`config.mk`:
```
export PLATFORM = ihp-sg13g2
export DESIGN_NAME = block_completion_tracker
export DESIGN_NICKNAME = d
export VERILOG_FILES = /design/src/rtl/block_completion_tracker_pkg.sv /design/src/rtl/block_completion_tracker_slot.sv /design/src/rtl/block_completion_tracker.sv
export SDC_FILE = /design/constraint.sdc
export NUM_CORES = 2
export LEC_CHECK = 0
export BUFFER_PORTS_ARGS = -buffer_cell sg13g2_buf_2
export CELL_PAD_IN_SITES_DETAIL_PLACEMENT = 1
export CELL_PAD_IN_SITES_GLOBAL_PLACEMENT = 1
export CORE_ASPECT_RATIO = 1.4
export CORE_MARGIN = 20
export CORE_UTILIZATION = 37
export CTS_CLUSTER_DIAMETER = 40
export DETAILED_ROUTE_END_ITERATION = 16
export GPL_ROUTABILITY_DRIVEN = 0
export GPL_TIMING_DRIVEN = 0
export HOLD_SLACK_MARGIN = 0.12
export PLACE_DENSITY = 0.66
export SLEW_MARGIN = 5
export SYNTH_ARGS = -nofsm -noshare
export SYNTH_HDL_FRONTEND = slang
export SYNTH_SLANG_ARGS = --single-unit
```
`constraint.sdc`:
```
create_clock -name clk -period 3.4 [get_ports clk]
set_input_delay 0.68 -clock clk [delete_from_list [all_inputs] [get_ports clk]]
set_output_delay 0.68 -clock clk [all_outputs]
set_load 0.005 [all_outputs]
```
`src/rtl/block_completion_tracker_pkg.sv`:
```
// Shared types and defaults for the TRIPS block completion tracker.
package block_completion_tracker_pkg;

  localparam int MAX_INFLIGHT_BLOCKS = 8;
  localparam int LSID_W              = 5;
  localparam int EXIT_W              = 5;

  // Only the fields the tracker consumes from a block header.
  typedef struct packed {
    logic [31:0]       store_mask;
    logic [4:0]        num_reg_writes;
  } block_header_t;

  typedef enum logic [1:0] {
    FREE     = 2'd0,
    ACTIVE   = 2'd1,
    COMPLETE = 2'd2
  } bct_slot_state_t;

  // Everything one in-flight block slot remembers.
  typedef struct packed {
    bct_slot_state_t   state;
    logic [31:0]       store_mask;
    logic [31:0]       stores_seen;
    logic [4:0]        num_reg_writes;
    logic [4:0]        wr_cnt;
    logic              br_seen;
    logic [EXIT_W-1:0] exit_id;
  } bct_slot_t;

endpackage

```
`src/rtl/block_completion_tracker_slot.sv`:
```
// One in-flight block slot: collects store/write/branch arrivals and
// reports when the block's outputs are all present.
module bct_slot
  import block_completion_tracker_pkg::*;
(
  input  logic              clk,
  input  logic              rst,
  input  logic              i_alloc,
  input  block_header_t     i_header,
  input  logic              i_free,
  input  logic              i_storeValid,
  input  logic [LSID_W-1:0] i_storeLsid,
  input  logic              i_wrValid,
  input  logic              i_brValid,
  input  logic [EXIT_W-1:0] i_brExitId,
  output bct_slot_state_t   o_state,
  output logic [EXIT_W-1:0] o_exitId,
  output logic              o_complete,
  output logic              o_err
);

  bct_slot_t         r_slot;
  bct_slot_t         w_slotNext;
  logic              w_active;
  logic              w_storeBad;
  logic              w_wrBad;
  logic              w_brBad;
  logic              w_storeOk;
  logic              w_wrOk;
  logic              w_brOk;
  logic [31:0]       w_seenNext;
  logic [4:0]        w_wrCntNext;
  logic              w_brSeenNext;
  logic              w_doneNext;

  // Classify incoming events and form the post-update counters used for completion.
  always_comb begin
    w_active     = (r_slot.state == ACTIVE);
    w_storeBad   = i_storeValid && (!r_slot.store_mask[i_storeLsid] ||
                                    r_slot.stores_seen[i_storeLsid]);
    w_wrBad      = i_wrValid && (r_slot.wr_cnt == r_slot.num_reg_writes);
    w_brBad      = i_brValid && r_slot.br_seen;
    w_storeOk    = i_storeValid && w_active && !w_storeBad;
    w_wrOk       = i_wrValid && w_active && !w_wrBad;
    w_brOk       = i_brValid && w_active && !w_brBad;
    w_seenNext   = r_slot.stores_seen | (w_storeOk ? (32'd1 << i_storeLsid) : 32'd0);
    w_wrCntNext  = r_slot.wr_cnt + (w_wrOk ? 5'd1 : 5'd0);
    w_brSeenNext = r_slot.br_seen | w_brOk;
    w_doneNext   = (w_seenNext == r_slot.store_mask) &&
                   (w_wrCntNext == r_slot.num_reg_writes) && w_brSeenNext;
  end

  // Next slot contents: free/flush wins over a new mapping, which wins over events.
  always_comb begin
    w_slotNext = r_slot;
    if (i_free) begin
      w_slotNext = '0;
    end else if (i_alloc) begin
      w_slotNext                = '0;
      w_slotNext.state          = ACTIVE;
      w_slotNext.store_mask     = i_header.store_mask;
      w_slotNext.num_reg_writes = i_header.num_reg_writes;
    end else if (w_active) begin
      w_slotNext.stores_seen = w_seenNext;
      w_slotNext.wr_cnt      = w_wrCntNext;
      w_slotNext.br_seen     = w_brSeenNext;
      w_slotNext.exit_id     = w_brOk ? i_brExitId : r_slot.exit_id;
      if (w_doneNext) begin
        w_slotNext.state = COMPLETE;
      end
    end
  end

  // Slot state register.
  always_ff @(posedge clk) begin
    if (rst) begin
      r_slot <= '0;
    end else begin
      r_slot <= w_slotNext;
    end
  end

  // Status outputs; any event to a non-ACTIVE slot or a malformed event is an error.
  always_comb begin
    o_state    = r_slot.state;
    o_exitId   = r_slot.exit_id;
    o_complete = (r_slot.state == COMPLETE);
    o_err      = (i_storeValid || i_wrValid || i_brValid) &&
                 (!w_active || w_storeBad || w_wrBad || w_brBad);
  end

endmodule

```
`src/rtl/block_completion_tracker.sv`:
```
// Tracks completion of every in-flight TRIPS block and hands commits to the
// G-tile block controller strictly in program order.
module block_completion_tracker
  import block_completion_tracker_pkg::*;
#(
  parameter int NUM_SLOTS = MAX_INFLIGHT_BLOCKS,
  parameter int SLOT_W    = $clog2(NUM_SLOTS)
) (
  input  logic                 clk,
  input  logic                 rst,
  input  logic                 alloc_valid,
  output logic                 alloc_ready,
  input  block_header_t        alloc_header,
  output logic [SLOT_W-1:0]    alloc_tag,
  input  logic                 store_valid,
  input  logic [SLOT_W-1:0]    store_tag,
  input  logic [LSID_W-1:0]    store_lsid,
  input  logic                 wr_valid,
  input  logic [SLOT_W-1:0]    wr_tag,
  input  logic                 br_valid,
  input  logic [SLOT_W-1:0]    br_tag,
  input  logic [EXIT_W-1:0]    br_exit_id,
  input  logic                 flush_valid,
  input  logic [SLOT_W-1:0]    flush_tag,
  output logic                 commit,
  output logic [SLOT_W-1:0]    commit_tag,
  output logic [EXIT_W-1:0]    commit_exit_id,
  input  logic                 commit_ack,
  output logic [NUM_SLOTS-1:0] inflight_blocks,
  output logic                 protocol_err
);

  localparam logic [SLOT_W:0] LP_FULL = (SLOT_W+1)'(NUM_SLOTS);

  logic [SLOT_W-1:0]    r_head;
  logic [SLOT_W-1:0]    r_tail;
  logic [SLOT_W:0]      r_count;
  logic                 r_protocolErr;

  logic [NUM_SLOTS-1:0] w_slotComplete;
  logic [NUM_SLOTS-1:0] w_slotInflight;
  logic [NUM_SLOTS-1:0] w_slotErr;
  logic [NUM_SLOTS-1:0] w_kill;
  logic [NUM_SLOTS-1:0] w_slotFree;
  logic [NUM_SLOTS-1:0] w_slotAlloc;
  logic [EXIT_W-1:0]    w_slotExit   [NUM_SLOTS];
  logic [SLOT_W-1:0]    w_slotOffset [NUM_SLOTS];
  logic [SLOT_W-1:0]    w_flushOffset;
  logic                 w_flushOk;
  logic                 w_allocFire;
  logic                 w_commitFire;

  // Handshakes, head commit mux and flush range check; a flush that squashes the head drops its ack.
  always_comb begin
    alloc_ready     = (r_count != LP_FULL) && !flush_valid;
    alloc_tag       = r_tail;
    commit          = w_slotComplete[r_head];
    commit_tag      = r_head;
    commit_exit_id  = w_slotExit[r_head];
    inflight_blocks = w_slotInflight;
    protocol_err    = r_protocolErr;
    w_allocFire     = alloc_valid && alloc_ready;
    w_flushOffset   = flush_tag - r_head;
    w_flushOk       = flush_valid && ({1'b0, w_flushOffset} < r_count);
    w_commitFire    = commit && commit_ack && !(w_flushOk && (flush_tag == r_head));
  end

  // Per-slot strobes: squash everything from flush_tag up to the tail, free the committed head, map the tail.
  always_comb begin
    for (int i = 0; i < NUM_SLOTS; i++) begin
      w_slotOffset[i] = SLOT_W'(i) - r_head;
      w_kill[i]       = w_flushOk && (w_slotOffset[i] >= w_flushOffset) &&
                        ({1'b0, w_slotOffset[i]} < r_count);
      w_slotFree[i]   = w_kill[i] || (w_commitFire && (r_head == SLOT_W'(i)));
      w_slotAlloc[i]  = w_allocFire && (r_tail == SLOT_W'(i));
    end
  end

  for (genvar g = 0; g < NUM_SLOTS; g++) begin : g_slot
    bct_slot_state_t w_state;

    bct_slot u_slot (
      .clk          (clk),
      .rst          (rst),
      .i_alloc      (w_slotAlloc[g]),
      .i_header     (alloc_header),
      .i_free       (w_slotFree[g]),
      .i_storeValid (store_valid && (store_tag == SLOT_W'(g)) && !w_kill[g]),
      .i_storeLsid  (store_lsid),
      .i_wrValid    (wr_valid && (wr_tag == SLOT_W'(g)) && !w_kill[g]),
      .i_brValid    (br_valid && (br_tag == SLOT_W'(g)) && !w_kill[g]),
      .i_brExitId   (br_exit_id),
      .o_state      (w_state),
      .o_exitId     (w_slotExit[g]),
      .o_complete   (w_slotComplete[g]),
      .o_err        (w_slotErr[g])
    );

    assign w_slotInflight[g] = (w_state != FREE);
  end

  // Queue pointers, occupancy and the sticky protocol error flag.
  always_ff @(posedge clk) begin
    if (rst) begin
      r_head        <= '0;
      r_tail        <= '0;
      r_count       <= '0;
      r_protocolErr <= 1'b0;
    end else begin
      if (w_commitFire) begin
        r_head <= r_head + 1'b1;
      end
      if (w_flushOk) begin
        r_tail  <= flush_tag;
        r_count <= {1'b0, w_flushOffset} - (SLOT_W+1)'(w_commitFire);
      end else begin
        r_tail  <= r_tail + SLOT_W'(w_allocFire);
        r_count <= r_count + (SLOT_W+1)'(w_allocFire) - (SLOT_W+1)'(w_commitFire);
      end
      if ((|w_slotErr) || (commit_ack && !commit) || (flush_valid && !w_flushOk)) begin
        r_protocolErr <= 1'b1;
      end
    end
  end

endmodule
```
`ihp-sg13g2_excerpts/config.mk`:
```
# Some lines of ihp-sg13g2/config.mk
# A value set with ?= is a default, which the design's own settings replace.
export DONT_USE_CELLS += \
sg13g2_lgcp_1 \
sg13g2_sighold \
sg13g2_slgcp_1 \
sg13g2_dfrbp_2
export MIN_ROUTING_LAYER    ?= Metal2
export MAX_ROUTING_LAYER    ?= Metal5
```
`ihp-sg13g2_excerpts/tech.lef`:
```
# Some lines of ihp-sg13g2/lef/sg13g2_tech.lef
LAYER Metal2
  TYPE ROUTING ;
  DIRECTION VERTICAL ;
  PITCH 0.48 ;
  WIDTH 0.20 ;
END Metal2
LAYER Metal3
  TYPE ROUTING ;
  DIRECTION HORIZONTAL ;
  PITCH 0.42 ;
  WIDTH 0.20 ;
END Metal3
LAYER Metal4
  TYPE ROUTING ;
  DIRECTION VERTICAL ;
  PITCH 0.48 ;
  WIDTH 0.20 ;
END Metal4
LAYER Metal5
  TYPE ROUTING ;
  DIRECTION HORIZONTAL ;
  PITCH 0.42 ;
  WIDTH 0.20 ;
END Metal5
# Some lines of ihp-sg13g2/lef/sg13g2_stdcell.lef
SITE CoreSite
  CLASS CORE ;
  SIZE 0.48 BY 3.78 ;
END CoreSite
```
`ihp-sg13g2_excerpts/setRC.tcl`:
```
# Some lines of ihp-sg13g2/setRC.tcl
# Resistance in kohm and capacitance in pF, per um of wire. Final timing uses extracted values instead.
set_layer_rc -layer Metal2 -resistance 2.53519E-03 -capacitance 1.69121E-04
set_layer_rc -layer Metal3 -resistance 1.54329E-03 -capacitance 1.82832E-04
set_layer_rc -layer Metal4 -resistance 6.31424E-04 -capacitance 1.66454E-04
set_layer_rc -layer Metal5 -resistance 6.84051E-04 -capacitance 8.57431E-05
set_wire_rc -signal -resistance 2.07259E-03 -capacitance 1.73072E-04
set_wire_rc -clock -resistance 2.48603E-03 -capacitance 1.44812E-04
```
`ihp-sg13g2_excerpts/cells.lib`:
```
/* Excerpt of the cell library that the flow read, with its values unchanged. Cells: for some kinds
   of gate, the type with the most total area after synthesis. It also covers part of the worst
   setup path after layout. Delay tables are given for some arcs of that path, cut to the rows and
   columns near its slews and loads. Where several tables fit an arc's edges, the slowest sets its
   delay; tables that set no delay on this path are left out. Other cells, attributes and tables are
   omitted. */
/* ihp-sg13g2/lib/sg13g2_stdcell_typ_1p20V_25C.lib */
library (sg13g2_stdcell_typ_1p20V_25C) {
  delay_model : table_lookup;
  capacitive_load_unit (1,pf);
  leakage_power_unit : "1pW";
  time_unit : "1ns";
  voltage_unit : "1V";
  nom_temperature : 25;
  nom_voltage : 1.2;
  operating_conditions (sg13g2_stdcell_typ_1p20V_25C) {
    process : 1;
    temperature : 25;
    voltage : 1.2;
  }
  lu_table_template (TIMING_DELAY_7x7ds1) {
    variable_1 : input_net_transition;
    variable_2 : total_output_net_capacitance;
  }
  cell (sg13g2_a21oi_1) {
    area : 9.072;
    cell_leakage_power : 114.477;
    pin (Y) {
      direction : "output";
      function : "!((A1*A2)+B1)";
      max_capacitance : 0.3;
    }
    pin (A1) {
      direction : "input";
      capacitance : 0.00301392;
    }
    pin (A2) {
      direction : "input";
      capacitance : 0.00304949;
    }
    pin (B1) {
      direction : "input";
      capacitance : 0.00287829;
    }
  }
  cell (sg13g2_a221oi_1) {
    area : 14.5152;
    pin (Y) {
      direction : "output";
      function : "!((A1*A2)+(B1*B2)+C1)";
      max_capacitance : 0.3;
      timing () {
        related_pin : "C1";
        timing_sense : negative_unate;
        timing_type : combinational;
        when : "(!A1 * !A2 * B1 * !B2)";
        cell_rise (TIMING_DELAY_7x7ds1) {
          index_1 ("0.0966, 0.174, 0.3294");
          index_2 ("0.001, 0.0234");
          values ( \
            "0.0892334, 0.26018", \
            "0.109292, 0.292247", \
            "0.137198, 0.353747" \
          );
        }
      }
    }
    pin (A1) {
      direction : "input";
      capacitance : 0.00296655;
    }
    pin (A2) {
      direction : "input";
      capacitance : 0.00300247;
    }
    pin (B1) {
      direction : "input";
      capacitance : 0.00292453;
    }
    pin (B2) {
      direction : "input";
      capacitance : 0.00302059;
    }
    pin (C1) {
      direction : "input";
      capacitance : 0.0028559;
    }
  }
  cell (sg13g2_buf_2) {
    area : 9.072;
    pin (X) {
      direction : "output";
      function : "A";
      max_capacitance : 0.6;
      timing () {
        related_pin : "A";
        timing_sense : positive_unate;
        timing_type : combinational;
        cell_fall (TIMING_DELAY_7x7ds1) {
          index_1 ("0.0186, 0.0966");
          index_2 ("0.001, 0.0468, 0.078, 0.1296");
          values ( \
            "0.0610477, 0.122568, 0.157706, 0.215185", \
            "0.0973287, 0.160149, 0.195372, 0.252816" \
          );
        }
      }
    }
    pin (A) {
      direction : "input";
      capacitance : 0.00261926;
    }
  }
  cell (sg13g2_dfrbpq_1) {
    area : 48.9888;
    cell_leakage_power : 510.516;
    pin (Q) {
      direction : "output";
      function : "IQ";
      max_capacitance : 0.3;
    }
    pin (CLK) {
      direction : "input";
      capacitance : 0.00276968;
    }
    pin (D) {
      direction : "input";
      capacitance : 0.00141962;
    }
    pin (RESET_B) {
      direction : "input";
      capacitance : 0.00508666;
    }
    ff (IQ,IQN) {
      clear : "RESET_B'";
      clocked_on : "CLK";
      next_state : "D";
    }
  }
  cell (sg13g2_nand2_1) {
    area : 7.2576;
    cell_leakage_power : 81.2456;
    pin (Y) {
      direction : "output";
      function : "!(A*B)";
      max_capacitance : 0.3;
    }
    pin (A) {
      direction : "input";
      capacitance : 0.00288593;
    }
    pin (B) {
      direction : "input";
      capacitance : 0.00297812;
    }
  }
  cell (sg13g2_nand4_1) {
    area : 10.8864;
    pin (Y) {
      direction : "output";
      function : "!(A*B*C*D)";
      max_capacitance : 0.3;
      timing () {
        related_pin : "B";
        timing_sense : negative_unate;
        timing_type : combinational;
        cell_fall (TIMING_DELAY_7x7ds1) {
          index_1 ("0.174, 0.3294");
          index_2 ("0.001, 0.0234");
          values ( \
            "0.115536, 0.311595", \
            "0.142168, 0.366828" \
          );
        }
      }
    }
    pin (A) {
      direction : "input";
      capacitance : 0.00287103;
    }
    pin (B) {
      direction : "input";
      capacitance : 0.00301034;
    }
    pin (C) {
      direction : "input";
      capacitance : 0.00302907;
    }
    pin (D) {
      direction : "input";
      capacitance : 0.00299934;
    }
  }
  cell (sg13g2_nor2b_1) {
    area : 9.072;
    cell_leakage_power : 130.258;
    pin (Y) {
      direction : "output";
      function : "!(A+!B_N)";
      max_capacitance : 0.3;
    }
    pin (A) {
      direction : "input";
      capacitance : 0.00292348;
    }
    pin (B_N) {
      direction : "input";
      capacitance : 0.00226593;
    }
  }
  cell (sg13g2_or2_1) {
    area : 9.072;
    pin (X) {
      direction : "output";
      function : "(A+B)";
      max_capacitance : 0.3;
      timing () {
        related_pin : "A";
        timing_sense : positive_unate;
        timing_type : combinational;
        cell_fall (TIMING_DELAY_7x7ds1) {
          index_1 ("0.0966, 0.174, 0.3294, 0.6408");
          index_2 ("0.001, 0.0234");
          values ( \
            "0.122088, 0.187558", \
            "0.142595, 0.209748", \
            "0.172335, 0.242905", \
            "0.213307, 0.291009" \
          );
        }
      }
    }
    pin (A) {
      direction : "input";
      capacitance : 0.00246875;
    }
    pin (B) {
      direction : "input";
      capacitance : 0.00229712;
    }
  }
}
```
**Word-level counts from Yosys, hierarchy flattened**

Cells that the tools add are included.

- Bits of input ports: 67
- Register bits: 667
- Output and inout port bits: 22
- Logic and storage cells: 648

- Bitwise operators: 17
- Shifts and indexed selects: 1
- $add $sub $neg: 22
- Equality and inequality tests: 77
- Order comparisons: 20
- Mux-type cells: 79
- Reduce and logical (&&, ||, !) cells: 364

Operators by type and width:

| cell | number |
|---|---|
| $eq 32x32->1 | 8 |
| $mux 32 | 8 |
| $or 32x32->32 | 8 |
| $logic_and 1x1->1 | 184 |
| $bmux 1 s5 | 16 |
| $eq 5x5->1 | 16 |
| $eq 3x3->1 const B | 20 |
| $logic_or 1x1->1 | 58 |
| $logic_not 1->1 | 52 |
| $mux 1 | 49 |
| $reduce_and 2->1 | 24 |
| $reduce_bool 2->1 | 24 |
| $add 5x5->5 | 8 |
| $lt 3x4->1 | 9 |
| $shl 1x5->32 const A | 1 |
| $eq 3x2->1 const B | 10 |
| $ge 3x3->1 | 8 |
| $reduce_or 3->1 | 8 |
| $eq 2x1->1 const B | 8 |
| $eq 2x2->1 const B | 8 |
| $reduce_or 2->1 | 8 |
| $bmux 5 s3 | 1 |
| $eq 3x1->1 const B | 5 |
| $logic_not 3->1 | 5 |
| other kinds (21) | 34 |

**Depth between registers and ports, before layout**

- Depth in word-level cells: 18
- Depth in mapped cells: 18
- Depth with buffers taken out: 10

**Cells and area by module**

Synthesis repeated with hierarchy kept, for this count alone.

- Cell total of the unflattened synthesis: 5,344
- Area, all modules: 77,957.9 um^2

By module, submodules not included:

| module | area each (um^2) | cells each | times used | sequential area each (um^2) |
|---|---|---|---|---|
| bct_slot | 9,225.8 | 626 | 8 | 4,017.1 |
| block_completion_tracker | 4,151.2 | 336 | 1 | 538.9 |

**Worst setup path before layout**

Ideal clock, no wire load.

- Path type: input -> register
- Start point: input store_lsid[1]
- End point: register g_slot[1].u_slot.r_slot (netlist bit g_slot[1].u_slot.o_state[1])
- Stages on the path: 15
- Slack: 0.836 ns
- Library setup time: 0.118 ns
- Required time: 3.282 ns
- Arrival: 2.447 ns
- Buffers on the path: 5
- Path through: buf_8 inv_2 buf_8 buf_8 buf_4 mux4_1 nand2_1 and4_1 and4_1 buf_4 a21oi_1 a221oi_1 nand4_1 o21ai_1 nor2b_2

- Word-level cells in the longest chain between the ends: 13
- Elaborated cells between the ends (all ways): 16
- Classes of those cells: eq/ne: 1; shift: 1; mux: 5; bitwise: 1; reduce/logical: 8

Ends and longest elaborated chain:

| item | line | RTL |
|---|---|---|
| start: declaration | block_completion_tracker.sv:17 | `input logic [LSID_W-1:0] store_lsid,` |
| $bmux 1 s5 | block_completion_tracker_slot.sv:39 | `w_storeBad = i_storeValid && (!r_slot.store_mask[i_storeLsid] \|\|` |
| $mux 1 (implied by the code) | block_completion_tracker_slot.sv:39 |  |
| $logic_not 1->1 | block_completion_tracker_slot.sv:39 |  |
| $logic_or 1x1->1 | block_completion_tracker_slot.sv:39 |  |
| $logic_and 1x1->1 | block_completion_tracker_slot.sv:39 |  |
| $logic_not 1->1 | block_completion_tracker_slot.sv:43 | `w_storeOk = i_storeValid && w_active && !w_storeBad;` |
| $logic_and 1x1->1 | block_completion_tracker_slot.sv:43 |  |
| $mux 32 (*) | block_completion_tracker_slot.sv:46 | `w_seenNext = r_slot.stores_seen \| (w_storeOk ? (32'd1 << i_storeLsid) : 32'd0);` |
| $or 32x32->32 (*) | block_completion_tracker_slot.sv:46 |  |
| $eq 32x32->1 (*) | block_completion_tracker_slot.sv:49 | `w_doneNext = (w_seenNext == r_slot.store_mask) &&` |
| $logic_and 1x1->1 (*) | block_completion_tracker_slot.sv:49 |  |
| $logic_and 1x1->1 (*) | block_completion_tracker_slot.sv:50 | `(w_wrCntNext == r_slot.num_reg_writes) && w_brSeenNext;` |
| $reduce_and 2->1 (no source line) (*) | n/a |  |
| end signal: assignment | block_completion_tracker_slot.sv:79 | `r_slot <= w_slotNext;` |
| end: declaration | block_completion_tracker_slot.sv:22 | `bct_slot_t r_slot;` |

Every way passes the cells marked *; elsewhere a longest branch is shown, timed or not. The select of a mux whose other input is x is not followed.
A chain may end at the register's enable or synchronous reset.

**Worst setup path in the final report**

- Start point: input store_lsid[0]
- End point: register g_slot[3].u_slot.r_slot (netlist bit g_slot[3].u_slot.o_state[0])

- Word-level cells in the longest chain between the ends: 14
- Elaborated cells between the ends (all ways): 17
- Classes of those cells: eq/ne: 1; shift: 1; mux: 5; bitwise: 1; reduce/logical: 9

Ends and longest elaborated chain:

| item | line |
|---|---|
| $bmux 1 s5 | block_completion_tracker_slot.sv:39 |
| $mux 1 (implied by the code) | block_completion_tracker_slot.sv:39 |
| $logic_not 1->1 | block_completion_tracker_slot.sv:39 |
| $logic_or 1x1->1 | block_completion_tracker_slot.sv:39 |
| $logic_and 1x1->1 | block_completion_tracker_slot.sv:39 |
| $logic_not 1->1 | block_completion_tracker_slot.sv:43 |
| $logic_and 1x1->1 | block_completion_tracker_slot.sv:43 |
| $mux 32 (*) | block_completion_tracker_slot.sv:46 |
| $or 32x32->32 (*) | block_completion_tracker_slot.sv:46 |
| $eq 32x32->1 (*) | block_completion_tracker_slot.sv:49 |
| $logic_and 1x1->1 (*) | block_completion_tracker_slot.sv:49 |
| $logic_and 1x1->1 (*) | block_completion_tracker_slot.sv:50 |
| $reduce_bool 2->1 (no source line) (*) | n/a |
| $reduce_and 2->1 (no source line) (*) | n/a |
| end signal: assignment | block_completion_tracker_slot.sv:79 |
| end: declaration | block_completion_tracker_slot.sv:22 |

Marks and branches as above.

**Use of the excerpt's cells after synthesis**

Cells by type:

| cell type | number | area of all instances (um^2) |
|---|---|---|
| dfrbpq_1 | 667 | 32,675.5 |
| a21oi_1 | 734 | 6,658.8 |
| nand2_1 | 782 | 5,675.4 |
| nor2b_1 | 321 | 2,912.1 |
| nand4_1 | 116 | 1,262.8 |
| a221oi_1 | 56 | 812.9 |
| buf_2 | 89 | 807.4 |
| or2_1 | 36 | 326.6 |
| other types (33) | 2,428 | 25,815.5 |
| all cells | 5,229 | 76,947.1 |

**Cell delays on the worst setup path of the routed design**

Extracted parasitics: loads include the wires, and delays are computed at the effective capacitance, not at the whole load.

- Path type: input -> register
- Arrival at the input port: 0.6800 ns

Arc by arc:

| cell type | timing arc | transitions | wire delay to the input (ns) | slew at the input (ns) | load capacitance (pF) | arc delay (ns) |
|---|---|---|---|---|---|---|
| buf_2 | A -> X | fall -> fall | 0.0000 | 0.0001 | 0.0232 | 0.0816 |
| buf_8 | A -> X | fall -> fall | 0.0009 | 0.0469 | 0.0540 | 0.0948 |
| buf_2 | A -> X | fall -> fall | 0.0012 | 0.0352 | 0.0534 | 0.1376 |
| buf_4 | A -> X | fall -> fall | 0.0008 | 0.0905 | 0.0343 | 0.1200 |
| buf_2 | A -> X | fall -> fall | 0.0001 | 0.0412 | 0.0865 | 0.1774 |
| or2_1 | A -> X | fall -> fall | 0.0012 | 0.1400 | 0.0054 | 0.1465 |
| buf_2 | A -> X | fall -> fall | 0.0000 | 0.0356 | 0.0499 | 0.1332 |
| buf_1 | A -> X | fall -> fall | 0.0004 | 0.0852 | 0.0833 | 0.2692 |
| or2_1 | A -> X | fall -> fall | 0.0013 | 0.2605 | 0.0033 | 0.1663 |
| buf_1 | A -> X | fall -> fall | 0.0000 | 0.0336 | 0.1406 | 0.3716 |
| a22oi_1 | B2 -> Y | fall -> rise | 0.0019 | 0.4354 | 0.0051 | 0.1679 |
| nand4_1 | D -> Y | rise -> fall | 0.0000 | 0.1366 | 0.0072 | 0.1693 |
| nor4_1 | A -> Y | fall -> rise | 0.0001 | 0.1222 | 0.0080 | 0.2312 |
| nand4_1 | B -> Y | rise -> fall | 0.0001 | 0.1903 | 0.0112 | 0.2089 |
| a221oi_1 | C1 -> Y | fall -> rise | 0.0002 | 0.1672 | 0.0048 | 0.1383 |
| nand4_1 | D -> Y | rise -> fall | 0.0000 | 0.1374 | 0.0085 | 0.1800 |
| or4_1 | C -> X | fall -> fall | 0.0001 | 0.1356 | 0.0196 | 0.2753 |
| a21o_1 | A1 -> X | fall -> fall | 0.0006 | 0.0992 | 0.0026 | 0.1272 |

- Arrival: 3.8853 ns
- Required time: 3.7275 ns
- Slack: -0.1578 ns

==> results.sh <==
export IMPL_crit_arrival_ns=3.89
export IMPL_place_inst=6217
export IMPL_power_density_mw_per_mm2=270
export IMPL_stdcell_count=6572
export IMPL_fin_crit_sh_pct=105
export IMPL_grt_pass1_vias=42767
export IMPL_drtPass1Iterations=5
export IMPL_dieHeight_um=580
export IMPL_hold_buffers=0
export IMPL_area_growth_pct=25.1
export IMPL_ant_nets=0
export IMPL_drt_iter0_drc=4639
export IMPL_drv_slew=0
export IMPL_clock_path_buffers=4
export IMPL_p_leak_uw=6.90
export IMPL_min_period_ns=3.56
export IMPL_crit_family="simple AND/OR/NAND/NOR gates"
export IMPL_ys_top_cells_by_area="dfrbpq_1 42%, a21oi_1 8.7%, nand2_1 7.4%"
export IMPL_grt_max_degree=17
export IMPL_avgSynthCellArea_um2=14.7
export IMPL_required_ns=3.73
export IMPL_yosysSeqAreaShare_pct=42.5
export IMPL_syn_cell_area_mm2=0.0770
export IMPL_path_class="primary input to register"
export IMPL_root_buffer="buf_16"
export IMPL_cts_tree="built"
export IMPL_die_area_mm2=0.247
export IMPL_crit_fanout=8
export IMPL_cts_clk_slew_worst_paths_ns=0.02
export IMPL_clkLatencyLatePin_ns=0.45
export IMPL_routed_wl_um=320000
export IMPL_synth_warnings=1
export IMPL_tightest_slew_ns=0.936
export IMPL_drc_errors=0
export IMPL_rows=142
export IMPL_worst_path_buf_inv=8
export IMPL_core_mm2=0.207
export IMPL_via_count=44863
export IMPL_status="finished, violations left"
export IMPL_grt_use_total_pct=16.4
export IMPL_violations="fanout limit, setup timing"
export IMPL_cts_buffers=196
export IMPL_fin_worst_skew_ns=0.0445
export IMPL_synth_flop_cell="dfrbpq_1"
export IMPL_hp_class="register to register"
export IMPL_start_util_pct=37.2
export IMPL_crit_top_cell="buf_2"
export IMPL_slowest_stage="buf_1"
export IMPL_fin_setup_tns_ns=-0.739
export IMPL_nets=6507
export IMPL_yosysMostFrequentCell="nand2_1"
export IMPL_antenna_found_initial=20
export IMPL_cp_cell_sequence="buf_2 > buf_8 > buf_2 > buf_4 > buf_2 > or2_1 > buf_2 > buf_1 > or2_1 > buf_1 > a22oi_1 > nand4_1 > nor4_1 > nand4_1 > a221oi_1 > nand4_1 > or4_1 > a21o_1"
export IMPL_irDropWorstVdd_mv=8.37
export IMPL_ys_seq_elements=667
export IMPL_htreeDepth=5
export IMPL_drive_above_1_share_pct=13.0
export IMPL_worst_setup_path_end_kind="register"
export IMPL_cts_sinks=667
export IMPL_grt_overflow_total=0
export IMPL_fanout_violations=6
export IMPL_setup_violations=9
export IMPL_startpoint_type="primary input"
export IMPL_io_pins=89
export IMPL_hpwl_um=250000
export IMPL_rsz0062_at_grt="no"
export IMPL_holdWs_ns=0.289
export IMPL_hold_viol=0
export IMPL_ys_types=41
export IMPL_yosysTopAreaCellShare_pct=42.5
export IMPL_pre_cts_ws_ns=-1.60
export IMPL_fmax_mhz=281
export IMPL_wl_per_cell_um=48.7
export IMPL_synthTopCellsByCount="782 x nand2_1, 734 x a21oi_1, 667 x dfrbpq_1"
export IMPL_die_w_um=425
export IMPL_tap_cells=0
export IMPL_via_per_inst=6.83
export IMPL_port_buffers=31
export IMPL_n_fill_cell=14322
export IMPL_syn_inst=5229
export IMPL_max_cap_violations=0
export IMPL_slew_headroom_pct=62.7
export IMPL_finalWorstSetupSlack_ns=-0.158
export IMPL_yosysTopAreaCell="dfrbpq_1"
export IMPL_grt_pass1_wl_um=425000
export IMPL_slowest_delay_ns=0.37
[metal layers]
metal	up-vias	global-route usage, %	part of all wire [%]	wire [um]
Metal1	20206	-	-	-
Metal3	2655	24.6	42	133000
Metal5	-	0.206	0.73	2340
Metal4	184	3.92	12	39100
Metal2	21818	38.7	45	146000
[flip-flops by register name, summed over array words and instances (netlist names)]
| name | count |
|---|---|
| r_count | 4 |
| g_slot.u_slot.r_slot | 600 |
| g_slot.u_slot.o_state | 16 |
| commit_tag | 3 |
| alloc_tag | 3 |
| g_slot.u_slot.o_exitId | 40 |
| protocol_err | 1 |
[worst reg2reg max path, stage delays in order (launching register included)]
cell and delay, ns:
dfrbpq_1 0.21, buf_8 0.09, buf_4 0.14, buf_8 0.10
buf_2 0.13, buf_8 0.10, buf_2 0.13, buf_2 0.14
buf_4 0.14, a21oi_1 0.07, a221oi_1 0.42, buf_4 0.23
buf_4 0.13, nor3_1 0.06, buf_2 0.09, buf_2 0.14
a21oi_2 0.11, xor2_1 0.19, nand4_1 0.32, nor4_2 0.21
a21o_1 0.15
[report_power, final]
group	total, uW	switching (uW)	internal, uW
Combinational	1320	924	395
Sequential	10700	23.3	10700
Clock	13900	3810	10100
Total	26000	4760	21200
[path summary, 6_finish.rpt]
| kind | endpoint | slack (ns) | cells after the start | startpoint |
|---|---|---|---|---|
| worst max register to register | g_slot[7].u_slot.o_state[1]$_SDFFE_PP0P_ | 0.02 | 20 | commit_tag[2]$_SDFFE_PP0P_ |
| worst min register to register | g_slot[7].u_slot.r_slot[20]$_SDFFE_PP0P_ | 0.29 | 2 | g_slot[7].u_slot.r_slot[20]$_SDFFE_PP0P_ |
| worst max-delay path | g_slot[3].u_slot.o_state[0]$_SDFFE_PP0P_ | -0.16 | 18 | store_lsid[0] |
| worst min-delay path | g_slot[7].u_slot.r_slot[20]$_SDFFE_PP0P_ | 0.29 | 2 | g_slot[7].u_slot.r_slot[20]$_SDFFE_PP0P_ |
[area by class of cell]
type / count / area (um2) / area share (%)
Sequential cell: 667 / 32700 / 34.0
Antenna cell: 18 / 98.0 / 0.102
Buffer: 549 / 6240 / 6.49
Multi-Input combinational cell: 3842 / 37300 / 38.7
Inverter: 168 / 920 / 0.956
Clock buffer: 250 / 10700 / 11.1
Tie cell: 667 / 4840 / 5.03
Clock inverter: 62 / 464 / 0.483
Timing Repair Buffer: 349 / 3020 / 3.14
[through the flow]
step | util (%) | area [um2] | total power [uW]
2_1_floorplan | - | 81800 | 11500
3_3_place_gp | 39.7 | 82100 | 12000
3_5_place_dp | 40.7 | 84200 | 12100
4_1_cts | 46.4 | 95800 | 25900
5_1_grt | 46.6 | 96200 | 26400
6_report | 46.6 | 96200 | 26000
[kinds of logic (layout without fill, tap and decap cells)]
logic type / count (synthesis) / in the layout / share of synthesized area (%)
simple gates: 2508 / 2508 / 28.4
compound gates: 1147 / 1147 / 14.5
buf+inv: 719 / 1378 / 9.29
flops: 667 / 667 / 42.5
xor+xnor: 105 / 105 / 1.98
mux: 82 / 82 / 3.33
other cells: 1 / 685 / 0.00943
[timing repair]
item                                    CTS  global route
pin swaps                                18            19
endpoints found under the setup margin  562           241
setup buffers                            16            11
gates resized for setup                 113            61
[layout by cell type, fill, tap and decap left out, types with 139 or more instances in the layout]
master    Yosys  routed
nor2_1      380     375
o21ai_1     163     163
buf_2        89     199
buf_16       18     238
dfrbpq_1    667     666
tiehi         1     667
nand2b_1    295     295
a21oi_1     734     730
inv_1       165     187
nand2_1     782     778
buf_1       311     511
a22oi_1     139     139
nor2b_1     321     320
(Power assumes the default switching activity.)
